File: src/rtl/cla_slice_subtractor_if.sv
// Handshake/bus bundle for cla_slice_subtractor.
//   start/a/b/bin : request side, driven by the master (sequential control)
//   busy/done     : status, driven by the subtractor
//   diff/bout/ovf : result, valid on the done pulse and held until the next completion
interface cla_slice_subtractor_if #(
  parameter int WIDTH = 16
);
  logic             start;
  logic [WIDTH-1:0] a;
  logic [WIDTH-1:0] b;
  logic             bin;
  logic             busy;
  logic             done;
  logic [WIDTH-1:0] diff;
  logic             bout;
  logic             ovf;

  modport master (
    output start, a, b, bin,
    input  busy, done, diff, bout, ovf
  );

  modport slave (
    input  start, a, b, bin,
    output busy, done, diff, bout, ovf
  );
endinterface

File: src/rtl/cla_slice_subtractor.sv
// Multi-cycle WIDTH-bit subtractor: diff = a - b - bin.
// One 4-bit slice per clock, LSB slice first, through a borrow-lookahead stage.
// The slice borrow is registered between cycles.
// Ports:
//   clk : clock, all state changes on the rising edge
//   rst : synchronous active-high reset, has priority over start
//   bus : slave side of cla_slice_subtractor_if
//         (start/a/b/bin in; busy/done/diff/bout/ovf out)

// 4-bit borrow-lookahead slice. Each borrow is a flat sum of products,
// so there is no ripple path through the slice.
module cla_slice_bla4 (
  input  logic [3:0] a,
  input  logic [3:0] b,
  input  logic       cin,
  output logic [3:0] d,
  output logic       cout
);
  logic [3:0] g, p;
  logic [4:0] c;

  assign g = ~a & b;      // this bit generates a borrow
  assign p = ~(a ^ b);    // equal bits pass an incoming borrow through

  assign c[0] = cin;
  assign c[1] = g[0] | (p[0] & cin);
  assign c[2] = g[1] | (p[1] & g[0]) | (p[1] & p[0] & cin);
  assign c[3] = g[2] | (p[2] & g[1]) | (p[2] & p[1] & g[0])
              | (p[2] & p[1] & p[0] & cin);
  assign c[4] = g[3] | (p[3] & g[2]) | (p[3] & p[2] & g[1])
              | (p[3] & p[2] & p[1] & g[0])
              | (p[3] & p[2] & p[1] & p[0] & cin);

  assign d    = a ^ b ^ c[3:0];
  assign cout = c[4];
endmodule

module cla_slice_subtractor #(
  parameter int WIDTH = 16
) (
  input logic                   clk,
  input logic                   rst,
  cla_slice_subtractor_if.slave bus
);
  localparam int NSLICE = WIDTH / 4;
  localparam int KW     = (NSLICE > 1) ? $clog2(NSLICE) : 1;
  localparam logic [KW-1:0] KLAST = KW'(NSLICE - 1);

  typedef enum logic {IDLE, RUN} state_t;

  state_t           state, state_nx;
  logic [KW-1:0]    k;
  logic [WIDTH-1:0] wa, wb, wd;     // latched operands and partial result
  logic             brw;            // borrow carried into the current slice
  logic [WIDTH-1:0] diff_q;
  logic             bout_q, ovf_q, done_q;

  logic [3:0]       sa, sb, sd;
  logic             sbo;
  logic [WIDTH-1:0] res;            // working result with the current slice merged in
  logic             last;

  // Current slice operands.
  always_comb begin
    sa = wa[4*k +: 4];
    sb = wb[4*k +: 4];
  end

  cla_slice_bla4 u_bla (
    .a    (sa),
    .b    (sb),
    .cin  (brw),
    .d    (sd),
    .cout (sbo)
  );

  always_comb begin
    res = wd;
    res[4*k +: 4] = sd;
  end

  assign last = (state == RUN) && (k == KLAST);

  // Next-state logic.
  always_comb begin
    state_nx = state;
    case (state)
      IDLE: if (bus.start) state_nx = RUN;
      RUN:  if (k == KLAST) state_nx = IDLE;
      default: state_nx = IDLE;
    endcase
  end

  always_ff @(posedge clk) begin
    if (rst) state <= IDLE;
    else     state <= state_nx;
  end

  // Datapath; result registers only move on completion or reset.
  always_ff @(posedge clk) begin
    if (rst) begin
      k      <= '0;
      wa     <= '0;
      wb     <= '0;
      wd     <= '0;
      brw    <= 1'b0;
      diff_q <= '0;
      bout_q <= 1'b0;
      ovf_q  <= 1'b0;
      done_q <= 1'b0;
    end else begin
      done_q <= 1'b0;
      if (state == IDLE) begin
        if (bus.start) begin
          wa  <= bus.a;
          wb  <= bus.b;
          wd  <= '0;
          brw <= bus.bin;
          k   <= '0;
        end
      end else begin
        wd  <= res;
        brw <= sbo;
        k   <= k + 1'b1;
        if (last) begin
          diff_q <= res;
          bout_q <= sbo;
          // Operand signs differ and the result sign departs from the minuend.
          ovf_q  <= (wa[WIDTH-1] != wb[WIDTH-1]) & (res[WIDTH-1] != wa[WIDTH-1]);
          done_q <= 1'b1;
          k      <= '0;
        end
      end
    end
  end

  assign bus.busy = (state == RUN);
  assign bus.done = done_q;
  assign bus.diff = diff_q;
  assign bus.bout = bout_q;
  assign bus.ovf  = ovf_q;
endmodule

File: src/flat_wrapper.sv
// flat-port wrapper written by rule: the top's interface ports become plain ports
module cla_slice_subtractor_flat 
#(
  parameter int WIDTH = 16
)
  (clk, rst, bus_start, bus_a, bus_b, bus_bin, bus_busy, bus_done, bus_diff, bus_bout, bus_ovf);
  cla_slice_subtractor_if #(.WIDTH(WIDTH)) bus_i ();
  input logic clk;
  input logic rst;
  input wire logic [$bits(bus_i.start)-1:0] bus_start;
  input wire logic [$bits(bus_i.a)-1:0] bus_a;
  input wire logic [$bits(bus_i.b)-1:0] bus_b;
  input wire logic [$bits(bus_i.bin)-1:0] bus_bin;
  output wire logic [$bits(bus_i.busy)-1:0] bus_busy;
  output wire logic [$bits(bus_i.done)-1:0] bus_done;
  output wire logic [$bits(bus_i.diff)-1:0] bus_diff;
  output wire logic [$bits(bus_i.bout)-1:0] bus_bout;
  output wire logic [$bits(bus_i.ovf)-1:0] bus_ovf;
  assign bus_i.start = bus_start;
  assign bus_i.a = bus_a;
  assign bus_i.b = bus_b;
  assign bus_i.bin = bus_bin;
  assign bus_busy = bus_i.busy;
  assign bus_done = bus_i.done;
  assign bus_diff = bus_i.diff;
  assign bus_bout = bus_i.bout;
  assign bus_ovf = bus_i.ovf;
  cla_slice_subtractor #(.WIDTH(WIDTH)) u_core (.clk(clk), .rst(rst), .bus(bus_i));
endmodule
File: config.mk
export PLATFORM = asap7
export DESIGN_NAME = cla_slice_subtractor_flat
export DESIGN_NICKNAME = d
export VERILOG_FILES = /design/src/rtl/cla_slice_subtractor_if.sv /design/src/rtl/cla_slice_subtractor.sv /design/src/flat_wrapper.sv
export SDC_FILE = /design/constraint.sdc
export NUM_CORES = 1
export LEC_CHECK = 0
export ABC_AREA = 1
export BUFFER_PORTS_ARGS = -buffer_cell BUFx2_ASAP7_75t_R
export CORE_MARGIN = 0.5
export CORE_UTILIZATION = 52
export CORNER = TC
export CTS_CLUSTER_SIZE = 12
export DETAILED_ROUTE_END_ITERATION = 10
export PLACE_DENSITY = 0.86
export RECOVER_POWER = 50
export SLEW_MARGIN = 20
export SYNTH_ARGS = -nofsm -noshare
export SYNTH_HDL_FRONTEND = slang
export SYNTH_HIERARCHICAL = 1
export SYNTH_MINIMUM_KEEP_SIZE = 0
export SYNTH_SLANG_ARGS = --single-unit
File: constraint.sdc
# times in ps, capacitances in fF
create_clock -name clk -period 360 [get_ports clk]
set_input_delay 0 -clock clk [delete_from_list [all_inputs] [get_ports clk]]
set_output_delay 0 -clock clk [all_outputs]
set_load 10 [all_outputs]
## Word level (Yosys, flattened, before mapping)

Cells that the tools add are included.

- Logic and storage cells: 69
- Flip-flop bits (word level): 71
- Bits of input ports: 36
- Output and inout port bits: 20

- Reduce and logical (&&, ||, !) cells: 5
- $add $sub $neg: 2
- Eq/ne operators: 3
- Bitwise gates (word level): 33
- Shift-type cells: 4
- Muxes and demuxes: 12

Operators with widths:

| cell | count |
|---|---|
| $neg 4->34 | 1 |
| $shift 4x34->16 const A | 1 |
| $shiftx 4x34->16 | 1 |
| $mux 16 | 2 |
| $shiftx 16x5->4 | 2 |
| $and 1x1->1 | 17 |
| $bwmux 16 | 1 |
| $or 1x1->1 | 10 |
| $not 4->4 | 2 |
| $xor 4x4->4 | 2 |
| $mux 2 | 3 |
| $mux 1 | 5 |
| $and 4x4->4 | 1 |
| $reduce_and 2->1 | 2 |
| $add 2x1->2 const B | 1 |
| $eq 2x2->1 const B | 1 |
| $ne 1x1->1 | 2 |
| $pmux 1 s2 | 1 |
| $reduce_bool 2->1 | 1 |
| $reduce_or 2->1 | 1 |
| $logic_and 1x1->1 | 1 |
| $not 1->1 | 1 |

## Logic depth before layout (Yosys ltp)

Gate-level depths: netlist of run 1.

- Depth after elaboration: 12
- Depth in mapped cells: 16

## By module

Netlist of run 1, hierarchy kept.

By module, submodules not included:

| module | times used | area an instance (um2) | cells an instance | seq. area each (um2) |
|---|---|---|---|---|
| cla_slice_subtractor | 1 | 47.618 | 349 | 19.829 |
| cla_slice_bla4 | 1 | 3.455 | 33 | 0.000 |

## Worst setup path before layout of run 1

No wires, ideal clock.

- Path type: register -> register
- Start: reg u_core.k[1]
- End: reg u_core.ovf_q, in the netlist u_core/bus.ovf
- Clock period less this slack: 395.7 ps
- Data arrival time: 374.7 ps
- Setup time: 21.0 ps
- Path buffers: 2
- Setup slack: -35.7 ps
- Required time: 339.0 ps
- Cell stages (with the launch flop): 16
- Path through: DFFHQNx1 -> BUFx12f -> INVx5 -> NAND2x2 -> BUFx6f -> OA22x2 -> NAND2x1 -> FAx1 -> INVx3 -> OAI21x1 -> AOI21x1 -> XOR2x1 -> INVx1 -> NAND2x1 -> AOI22x1 -> OAI21x1

- Elaborated cells on any way between the ends: 31

RTL lines:

| what | RTL line | source |
|---|---|---|
| from (decl) | cla_slice_subtractor.sv:52 | `logic [KW-1:0] k;` |
| from (signal assigned) | cla_slice_subtractor.sv:124 | `k <= k + 1'b1;` |
| $shiftx 16x5->4 (*) | cla_slice_subtractor.sv:66 | `sb = wb[4*k +: 4];` |
| via u_core.sb[0] | cla_slice_subtractor.sv:58 | `logic [3:0] sa, sb, sd;` |
| $xor 4x4->4 | cla_slice_subtractor.sv:23 | `assign p = ~(a ^ b);` |
| $not 4->4 | cla_slice_subtractor.sv:23 |  |
| $and 1x1->1 (2 in a row) | cla_slice_subtractor.sv:29 | `\| (p[2] & p[1] & p[0] & cin);` |
| $or 1x1->1 (*) | cla_slice_subtractor.sv:29 |  |
| $xor 4x4->4 (*) | cla_slice_subtractor.sv:34 | `assign d = a ^ b ^ c[3:0];` |
| via u_core.sd[3] | cla_slice_subtractor.sv:58 |  |
| $shiftx 4x34->16 (*) | cla_slice_subtractor.sv:79 | `res[4*k +: 4] = sd;` |
| $bwmux 16 (*) | cla_slice_subtractor.sv:79 |  |
| $ne 1x1->1 (*) | cla_slice_subtractor.sv:129 | `ovf_q <= (wa[WIDTH-1] != wb[WIDTH-1]) & (res[WIDTH-1] != wa[WIDTH-1]);` |
| $and 1x1->1 (*) | cla_slice_subtractor.sv:129 |  |
| to (signal assigned) | cla_slice_subtractor.sv:129 |  |
| to (decl) | cla_slice_subtractor.sv:56 | `logic bout_q, ovf_q, done_q;` |

The timed path passes the listed nets; every way through them passes the cells marked *.
A chain may end at the register's enable or synchronous reset.

## Worst setup path in the final report of run 1

- Start: reg u_core.k[1]
- End: reg u_core.diff_q[6], in the netlist u_core/bus.diff[6]

- Elaborated cells on any way between the ends: 29

RTL lines:

| what | RTL line | source |
|---|---|---|
| $shiftx 16x5->4 | cla_slice_subtractor.sv:66 |  |
| via u_core.sb[2] | cla_slice_subtractor.sv:58 |  |
| $xor 4x4->4 (2 in a row) | cla_slice_subtractor.sv:34 |  |
| via u_core.sd[2] | cla_slice_subtractor.sv:58 |  |
| $shiftx 4x34->16 | cla_slice_subtractor.sv:79 |  |
| $bwmux 16 | cla_slice_subtractor.sv:79 |  |
| to (signal assigned) | cla_slice_subtractor.sv:126 | `diff_q <= res;` |
| to (decl) | cla_slice_subtractor.sv:55 | `logic [WIDTH-1:0] diff_q;` |

The timed path passes the listed nets, and every way through them passes these cells.

==> results.json, run 1 <==
{
  "wl_m4_um": 69,
  "drt_wl_total_um": 1010,
  "synthesis.nets": 419,
  "status": "complete, but fails checks",
  "p_leak_nw": 59.9,
  "violations": "negative setup slack",
  "end_kind": "flop",
  "final_common_cell": "BUFx2",
  "power_density_nw_per_um2": 8490,
  "grt_pass1_vias": 3741,
  "routedLengthm2_um": 373,
  "clock-sinks": 68,
  "fillCellCount": 421,
  "setup-violations-final": 19,
  "start_kind": "flop",
  "antenna_cells": 0,
  "fin_crit_sh": 1.03,
  "cap_violations": 0,
  "syn_to_final_growth_pct": 29.5,
  "io_pins": 56,
  "route.detailed.drc": 0,
  "drive_gt1_frac": 0.532,
  "fin_tns_setup_ps": -131,
  "vias": 3853,
  "synthDominantCellAreaShare": 0.388,
  "grt_overflow_total": 0,
  "die-area_um2": 119,
  "grt_max_degree": 47,
  "initial_core_util": 0.535,
  "antenna_left": 0,
  "io_buffers": 55,
  "tightest_slew_ps": 127,
  "mostFrequentLayoutCells": "BUFx2 (156), DFFHQNx1 (68), INVx1 (39)",
  "cts_tree": "done",
  "hold_viol_final": 0,
  "fin_crit_ps": 371,
  "clk_latency_ps": 63,
  "m3_wirelength_um": 552,
  "cts_buffer_depth": 2,
  "synth.distinct_cells": 31,
  "numCtsBuffers": 9,
  "finalNonFillerCells": 617,
  "fin_skew_ps": 5.69,
  "dp.cells": 506,
  "syn_area_um2": 51.1,
  "critPathKind": "flop to flop",
  "rows": 36,
  "postSynthCellCount": 382,
  "max_freq_mhz": 2700,
  "path_clk_slew_ps": 32,
  "syn_area_per_cell_um2": 0.134,
  "die_w_um": 10.9,
  "grt_pass1_wl_um": 1660,
  "die_h_um": 10.9,
  "synth_top_area_cell": "DFFHQNx1",
  "synth_warnings": 34,
  "hold_slack_ps": 4.36,
  "hpwl_um": 655,
  "drtPass1Iterations": 4,
  "place_ws_ps": -10.9,
  "cts_root_buffer": "BUFx2",
  "power_mw": 0.561,
  "gp_congestion": 0.548,
  "post_drt_wl_per_cell_um": 1.64,
  "slew_violations": 0,
  "setup_ws_ps": -10.7,
  "crit_fanout": 4,
  "ys_ff_latch": 68,
  "rsz0062_at_grt": "true",
  "fin_util": 0.693,
  "yosys-top-cells-area": "DFFHQNx1 (39%), NOR2x1 (7.5%), OA21x2 (7.0%), NAND2x1 (5.1%), OAI22x1 (4.9%)",
  "vias_per_cell": 6.24,
  "arrival_ps": 417,
  "drtIter0Drc": 84,
  "required_ps": 406,
  "fp.coreArea_um2": 95.5,
  "ys_seq_area_frac": 0.388,
  "htreeDepth": 3,
  "dpl_cell_area_um2": 56.6,
  "nets": 578,
  "min_path_type": "input port to flop",
  "fin_area_um2": 66.2,
  "track_usage": 0.107,
  "peakVddDrop_mv": 3.20,
  "relSlewSlack": 0.602
}
layer usage:
| metal | vias up | global-route usage | part of all wire |
|---|---|---|---|
| M6 | 0 | 0 | 0 |
| M1 | 1579 | - | - |
| M4 | 28 | 0.0251 | 0.068 |
| M7 | - | 0 | 0 |
| M5 | 0 | 0.0246 | 0.014 |
| M2 | 2055 | 0.226 | 0.37 |
| M3 | 191 | 0.238 | 0.55 |
where the power goes:
part,internal [mW],leakage [nW],switching [mW]
Combinational,0.0832,43.1,0.0959
Clock,0.0635,1.64,0.0748
Sequential,0.236,15.2,0.00756
Total,0.383,59.9,0.178
worst paths after layout:
check	cells after the start	start	slack, ps	end
max	14	u_core/k[1]$_SDFFE_PP0P_	-11	u_core/bus.diff[6]$_SDFFE_PP0P_
min	5	bus_a[5]	4	u_core/wa[5]$_SDFFE_PP0P_
max reg2reg	14	u_core/k[1]$_SDFFE_PP0P_	-11	u_core/bus.diff[6]$_SDFFE_PP0P_
min reg2reg	1	u_core/bus.diff[14]$_SDFFE_PP0P_	52	u_core/bus.diff[14]$_SDFFE_PP0P_
flip-flops by register name (all words and copies together) (netlist names):
signal / cells
u_core/k: 2
u_core/bus.done: 1
u_core/bus.diff: 16
u_core/bus.ovf: 1
u_core/brw: 1
u_core/wd: 13
u_core/bus.busy: 1
u_core/bus.bout: 1
u_core/wa: 16
u_core/wb: 16
cell families (layout without fill, tap and decap cells):
group                      count (synthesis)  count (layout)  synth area share
adders and majority gates                  1               1           0.00400
DFF                                       68              68             0.388
AOI/OAI and AO/OA                        119             119             0.278
buffers and inverters                     76             239             0.105
and+or+nand+nor                          115             115             0.215
xor gates and xnor gates                   3               3           0.00999
repair_timing:
action,4_1_cts,5_1_grt
endpoints found under the setup margin,19,25
setup buffers,3,3
resized for setup,11,12
endpoints found under the hold margin,48,3
hold buffers,87,3
pin swaps,20,14
critical path: stages (launching register included):
cell and delay, ps:
DFFHQNx1 71, BUFx3 27, NOR2x2 12, BUFx3 29, AND2x2 23, OR4x1 39, INVx2 14, NOR2x2 14
BUFx6f 20, NOR2x2 14, XNOR2x1 28, INVx2 20, NOR2x2 15, NOR2x1 13, OAI22x1 13
cell usage after synthesis:
cell / count
DFFHQNx1: 68
INVx1: 44
NOR2x1: 44
OA21x2: 35
NAND2x1: 30
OAI21x1: 18
OA211x2: 17
OAI22x1: 17
AOI21x1: 15
OR3x1: 15
BUFx2: 12
AOI22x1: 7
OA22x2: 7
AND3x1: 6
INVx2: 5
NAND2x2: 5
NOR2x2: 5
AND2x2: 4
BUFx12f: 4
BUFx6f: 4
AO21x1: 3
INVx5: 3
NAND3x1: 3
AND2x4: 2
BUFx3: 2
INVx3: 2
FAx1: 1
OR4x1: 1
XNOR2x1: 1
XOR2x1: 1
XOR2x2: 1
cell type report:
cell class	count	area, um2	area share
Sequential cell	68	19.8	0.300
Inverter	54	2.84	0.0430
Clock buffer	15	1.44	0.0218
Tap cell	72	2.10	0.0317
Timing Repair Buffer	170	13.1	0.198
Multi-Input combinational cell	238	26.8	0.406
Power figures use the tool's default switching activity.
==> inputs of run 2 (changes only) <==
Settings changed: CAP_MARGIN set to 40, CORE_UTILIZATION 52 to 55, PLACE_DENSITY 0.86 to 0.87, SYNTH_HIERARCHICAL 1 to not set, SYNTH_MINIMUM_KEEP_SIZE 0 to not set.
Clock period 360 ps to 357 ps, I/O delays scaled along.
==> run 2 against run 1 <==
The run still ends with negative setup slack unresolved. Area after synthesis down 6.3%. First-iteration DRC count up 31%. Combinational power down 13%. Cell count up 6.5%. Hold slack better by 1.3 ps. Fmax down 21%. Critical endpoint is now u_core.bus.ovf$_SDFFE_PP0P_. Largest power group unchanged.
==> results.json, run 2 <==
{
  "status": "complete, but fails checks",
  "violations": "negative setup slack",
  "arrival_ps": 531,
  "max_freq_mhz": 2140,
  "synth_warnings": 1,
  "crit_fanout": 6,
  "syn_area_per_cell_um2": 0.130,
  "whs_path_depth": 5,
  "fin_skew_ps": 7.54,
  "grt_max_degree": 40,
  "fin_util": 0.798,
  "grt_pass1_vias": 4101,
  "hold_viol_final": 0,
  "yosys-top-cells-area": "DFFHQNx1 (41%), OA21x2 (7.3%), AO22x1 (6.6%), INVx1 (5.2%), NOR2x1 (4.8%)",
  "drive_gt1_frac": 0.552,
  "cts_tree": "done",
  "m3_wirelength_um": 708,
  "use_m4": 0.0382,
  "synth_top_area_cell": "DFFHQNx1",
  "cpPeakStageDelay_ps": 65,
  "routedLengthm2_um": 393,
  "hpwl_um": 647,
  "syn_to_final_growth_pct": 41.4,
  "internal_power_mw": 0.416,
  "rsz0062_at_grt": "true",
  "drtPass1Iterations": 4,
  "relSlewSlack": 0.492,
  "synth.distinct_cells": 29,
  "drtIter0Drc": 110,
  "crit_path_start": "u_core.k[0]$_SDFFE_PP0P_",
  "clk_latency_ps": 68,
  "setup-violations-final": 26,
  "rr_worst_depth": 18,
  "synth_most_common_cell": "DFFHQNx1",
  "io_buffers": 55,
  "grt_overflow_total": 0,
  "route.detailed.drc": 0,
  "hold_slack_ps": 5.69,
  "worst-r2r-setup-slack_ps": -110,
  "drt_wl_total_um": 1310,
  "ys_ff_latch": 68,
  "clock-sinks": 68,
  "start_kind": "flop",
  "switching_power_mw": 0.179,
  "gp_congestion": 0.565,
  "min_path_type": "input port to flop",
  "postSynthCellCount": 367,
  "mostFrequentLayoutCells": "BUFx2 (188), DFFHQNx1 (68), INVx1 (56)",
  "antenna_left": 0,
  "nets": 623,
  "cp_num_buf_inv": 6,
  "synthDominantCellAreaShare": 0.415,
  "power_density_nw_per_um2": 8810,
  "slew_violations": 0,
  "rows": 34,
  "cts_buffer_depth": 2,
  "setup_ws_ps": -110,
  "tightest_slew_ps": 163,
  "use_m3": 0.308,
  "wl_m4_um": 140,
  "seqPwrFrac": 0.414,
  "peakVddDrop_mv": 3.73,
  "synth_fa_ha_area_frac": 0.0128,
  "grt.busiest_layer": "M3",
  "ys.flop_type": "DFFHQNx1",
  "track_usage": 0.140,
  "final_common_cell": "BUFx2",
  "path_cells": "BUFx6f -> INVx8 -> NOR2x2 -> INVx3 -> OA22x2 -> OA21x2 -> OA21x2 -> FAx1 -> INVx1 -> OAI21x1 -> AO21x1 -> FAx1 -> BUFx3 -> OAI21x1 -> INVx1 -> AND3x1 -> OR2x2 -> AO22x1",
  "ys_seq_area_frac": 0.415,
  "die_h_um": 10.3,
  "hold_start": "bus_bin",
  "p_comb_frac": 0.261,
  "synth_comb_area_leader": "compound AO/OA/AOI/OAI gates",
  "grt_pass1_wl_um": 1900,
  "io_pins": 56,
  "required_ps": 421,
  "synth_xor_area_frac": 0,
  "vias": 4427,
  "fin_crit_sh": 1.31,
  "antenna_cells": 0,
  "synthesis.nets": 406,
  "hold_end": "u_core.brw$_SDFFE_PP0P_",
  "initial_core_util": 0.564,
  "clkPwrFrac": 0.326,
  "dp.cells": 510,
  "post_drt_wl_per_cell_um": 1.99,
  "fin_tns_setup_ps": -1785,
  "synth_async_sr_flop_share": 0,
  "cap_violations": 0,
  "vias_per_cell": 6.74,
  "path_clk_slew_ps": 39,
  "numCtsBuffers": 9,
  "die-area_um2": 107,
  "crit_slowest_cell": "DFFHQNx1",
  "synth_common_cells": "DFFHQNx1 (68), INVx1 (57), OA21x2 (34)",
  "p_leak_nw": 63.5,
  "grt_use_m2": 0.273,
  "fp.coreArea_um2": 84.8,
  "end_kind": "flop",
  "die_w_um": 10.3,
  "r2r-end": "u_core.bus.ovf$_SDFFE_PP0P_",
  "fin_crit_ps": 467,
  "cts_root_buffer": "BUFx2",
  "cpLargestDelayFamily": "compound AO/OA/AOI/OAI gates",
  "swShare": 0.301,
  "r2r_start": "u_core.k[0]$_SDFFE_PP0P_",
  "finalNonFillerCells": 657,
  "htreeDepth": 3,
  "synth_simple_gate_area_frac": 0.156,
  "syn_area_um2": 47.8,
  "critPathKind": "flop to flop",
  "synth_compound_area_frac": 0.314
}
==> run 2: cell count changes in the layout (fill, tap and decap cells not counted), sizes merged, moves of 10 or more <==
cell / previous run / this run
NAND2: 35 / 24
INV: 54 / 67
OR3: 15 / 4
AO21: 3 / 13
AO22: 0 / 24
OAI22: 17 / 4
NOR2: 49 / 31
BUF: 185 / 239
==> run 2: power groups by stage <==
| stage | registers (mW) | logic, mW | clock network (mW) |
|---|---|---|---|
| after floorplan | 0.254 | 0.0873 | 0 |
| after global placement | 0.256 | 0.115 | 0 |
| after detailed placement | 0.256 | 0.117 | 0 |
| after CTS | 0.246 | 0.139 | 0.190 |
| after global routing | 0.247 | 0.159 | 0.200 |
| final | 0.246 | 0.155 | 0.194 |
==> run 2: worst min-delay path: stages <==
cell,delay (ps)
BUFx2,15
BUFx2,17
BUFx2,18
AO221x1,24
AND2x2,18
==> run 2: what timing repair did <==
action | in CTS | in global routing
gates resized for setup | 1 | 1
endpoints found under the setup margin | 25 | 28
hold endpoints to repair | 46 | 17
setup buffers | 3 | 6
hold buffers | 106 | 17
pin swaps | 5 | 5
==> run 2: logic make-up after synthesis <==
logic type,count (synthesis)
flip-flops,68
adder cells (fa/ha/maj),3
AO/OA/AOI/OAI,130
buffers and inverters,85
AND/OR/NAND/NOR,81
==> run 2: how the worst max path moves through the flow <==
stage / endpoint / slack (ps) / cells after the start
after floorplan: u_core.bus.ovf$_SDFFE_PP0P_ / -94 / 17
after global placement: u_core.wd[11]$_SDFFE_PP0P_ / -75 / 14
after detailed placement: u_core.wd[3]$_SDFFE_PP0P_ / -81 / 13
after CTS: u_core.wd[3]$_SDFFE_PP0P_ / -79 / 16
after global routing: u_core.wd[15]$_SDFFE_PP0P_ / -112 / 18
final: u_core.bus.ovf$_SDFFE_PP0P_ / -110 / 18
==> run 2: area by class of cell <==
class / instances / area (um2)
fill: 313 / 17.1
clock buffer: 12 / 1.74
multi-input combinational: 214 / 23.1
sequential: 68 / 19.8
clock inverter: 4 / 0.583
tap: 68 / 1.98
timing repair buffer: 227 / 17.4
inverter: 64 / 3.05
==> run 2: routing by layer <==
layer | vias to the layer above | share of wire
M1 | 1643 | -
M2 | 2258 | 0.30
M3 | 430 | 0.54
M4 | 88 | 0.11
M5 | 4 | 0.047
M6 | 4 | 0
M7 | - | 0.0031
==> run 2: stage by stage <==
stage          setup slack (ps)  power (mW)  cell area [um2]
2_1_floorplan             -94.2       0.342             47.9
3_3_place_gp              -75.0       0.371             55.7
3_5_place_dp              -80.9       0.372             55.7
4_1_cts                   -78.7       0.574             65.9
5_1_grt                    -112       0.605             67.7
6_report                   -110       0.596             67.7
==> inputs of run 3 (changes only) <==
Settings changed: CORE_MARGIN 0.5 to 1, CORE_UTILIZATION 55 to 52, PLACE_DENSITY 0.87 to 0.86.
Clock period 357 ps to 395 ps, I/O delays scaled along.
==> run 3 against run 2 <==
The run still ends with negative setup slack unresolved. Core utilization shrank 6.2 points. Non-clock buffer count shrank 10. Via count shrank 5.6%. Clock skew shrank 1.9 ps. Power shrank 15%. First-iteration DRC count shrank 37%. Final area shrank 1.7%. Largest power group unchanged.
==> results.json, run 3 (synthesis gave the netlist of run 2 again) <==
{
  "status": "complete, but fails checks",
  "violations": "negative setup slack",
  "htreeDepth": 3,
  "setup_ws_ps": -53.8,
  "clock-sinks": 68,
  "max_freq_mhz": 2230,
  "grt_pass1_vias": 4015,
  "tightest_slew_ps": 107,
  "finalNonFillerCells": 649,
  "fillCellCount": 366,
  "relSlewSlack": 0.666,
  "grt_max_degree": 35,
  "seqPwrFrac": 0.438,
  "end_kind": "flop",
  "path_clk_slew_ps": 40,
  "start_kind": "flop",
  "path_cells": "NOR2x2 -> INVx3 -> OA22x2 -> OA21x2 -> OA21x2 -> FAx1 -> INVx1 -> OAI21x1 -> AO21x1 -> FAx1 -> BUFx3 -> OAI21x1 -> INVx1 -> AND3x1 -> OR2x2 -> AO22x1",
  "antenna_left": 0,
  "fin_crit_sh": 1.14,
  "cap_violations": 0,
  "hold_start": "bus_b[9]",
  "hold_viol_final": 0,
  "initial_core_util": 0.530,
  "worst-r2r-setup-slack_ps": -54,
  "fin_util": 0.736,
  "drive_gt1_frac": 0.547,
  "die_w_um": 11.6,
  "internal_power_mw": 0.349,
  "switching_power_mw": 0.158,
  "hold_slack_ps": 1.87,
  "required_ps": 449,
  "setup-violations-final": 21,
  "fp.coreArea_um2": 90.3,
  "gp_congestion": 0.575,
  "cpLargestDelayFamily": "compound AO/OA/AOI/OAI gates",
  "p_leak_nw": 62.3,
  "p_comb_frac": 0.264,
  "cts_tree": "done",
  "syn_to_final_growth_pct": 39.0,
  "post_drt_wl_per_cell_um": 1.91,
  "fin_area_um2": 66.5,
  "numCtsBuffers": 9,
  "peakVddDrop_mv": 2.52,
  "hpwl_um": 694,
  "fin_tns_setup_ps": -515,
  "fin_skew_ps": 5.68,
  "swShare": 0.312,
  "antenna_cells": 0,
  "crit_path_start": "u_core.k[1]$_SDFFE_PP0P_",
  "power_density_nw_per_um2": 7640,
  "rsz0062_at_grt": "true",
  "arrival_ps": 503,
  "cpPeakStageDelay_ps": 88,
  "grt_overflow_total": 0,
  "cp_num_buf_inv": 4,
  "drt_wl_total_um": 1240,
  "io_pins": 56,
  "r2r_start": "u_core.k[1]$_SDFFE_PP0P_",
  "rows": 35,
  "final_common_cell": "BUFx2",
  "place_ws_ps": -47.5,
  "grt_pass1_wl_um": 1870,
  "power_mw": 0.508,
  "die-area_um2": 134,
  "clk_latency_ps": 67,
  "min_path_type": "input port to flop",
  "dpl_cell_area_um2": 55.2,
  "cts_root_buffer": "BUFx2",
  "seqCellArea_um2": 19.8,
  "track_usage": 0.107,
  "vias_per_cell": 6.44,
  "dp.cells": 506,
  "slew_violations": 0,
  "vias": 4178,
  "clkPwrFrac": 0.298,
  "die_h_um": 11.6,
  "crit_slowest_cell": "DFFHQNx2",
  "nets": 613,
  "crit_fanout": 5,
  "drtPass1Iterations": 4,
  "cts_buffer_depth": 2,
  "drtIter0Drc": 69,
  "route.detailed.drc": 0,
  "critPathKind": "flop to flop",
  "io_buffers": 55,
  "mostFrequentLayoutCells": "BUFx2 (184), DFFHQNx1 (67), INVx1 (55)",
  "multiInputGateArea_um2": 23.1,
  "fin_crit_ps": 449
}
-- run 3: worst paths after layout --
path / to / cells past startpoint
setup reg to reg: u_core.bus.ovf$_SDFFE_PP0P_ / 16
setup / recovery: u_core.bus.ovf$_SDFFE_PP0P_ / 16
hold reg to reg: u_core.bus.diff[2]$_SDFFE_PP0P_ / 1
hold / removal: u_core.wb[9]$_SDFFE_PP0P_ / 6
-- run 3: area by class of cell --
cell class                      count  area share
Tap cell                           70      0.0307
Timing Repair Buffer              217       0.251
Inverter                           64      0.0461
Clock inverter                      5     0.00724
Clock buffer                       11      0.0195
Multi-Input combinational cell    214       0.347
Sequential cell                    68       0.299
-- run 3: power groups by stage --
stage	registers (mW)	logic [mW]	clock network [mW]
2_1_floorplan	0.230	0.0789	0
3_5_place_dp	0.231	0.103	0
5_1_grt	0.223	0.138	0.156
4_1_cts	0.222	0.126	0.148
6_report	0.222	0.134	0.151
3_3_place_gp	0.231	0.101	0
-- run 3: worst register-to-register path, stage delays in order (launching register included) --
cell	delay, ps
DFFHQNx2	88
NOR2x2	24
INVx3	16
OA22x2	31
OA21x2	18
OA21x2	19
FAx1	21
INVx1	19
OAI21x1	10
AO21x1	28
FAx1	45
BUFx3	26
OAI21x1	12
INVx1	15
AND3x1	27
OR2x2	19
AO22x1	20
-- run 3: per-layer routing --
layer,GRT usage,wire length [um],vias to the layer above
M4,0.0268,116,43
M7,0,0,-
M1,-,-,1623
M2,0.213,408,2216
M6,0,0,0
M5,0.0336,32,0
M3,0.244,682,296
-- run 3: timing repair --
item,CTS,global route
pin swaps,4,3
gates resized for setup,5,1
hold buffers,107,13
setup buffers,5,3
hold endpoints to repair,40,14
gates cloned,0,0
setup endpoints to repair,17,22
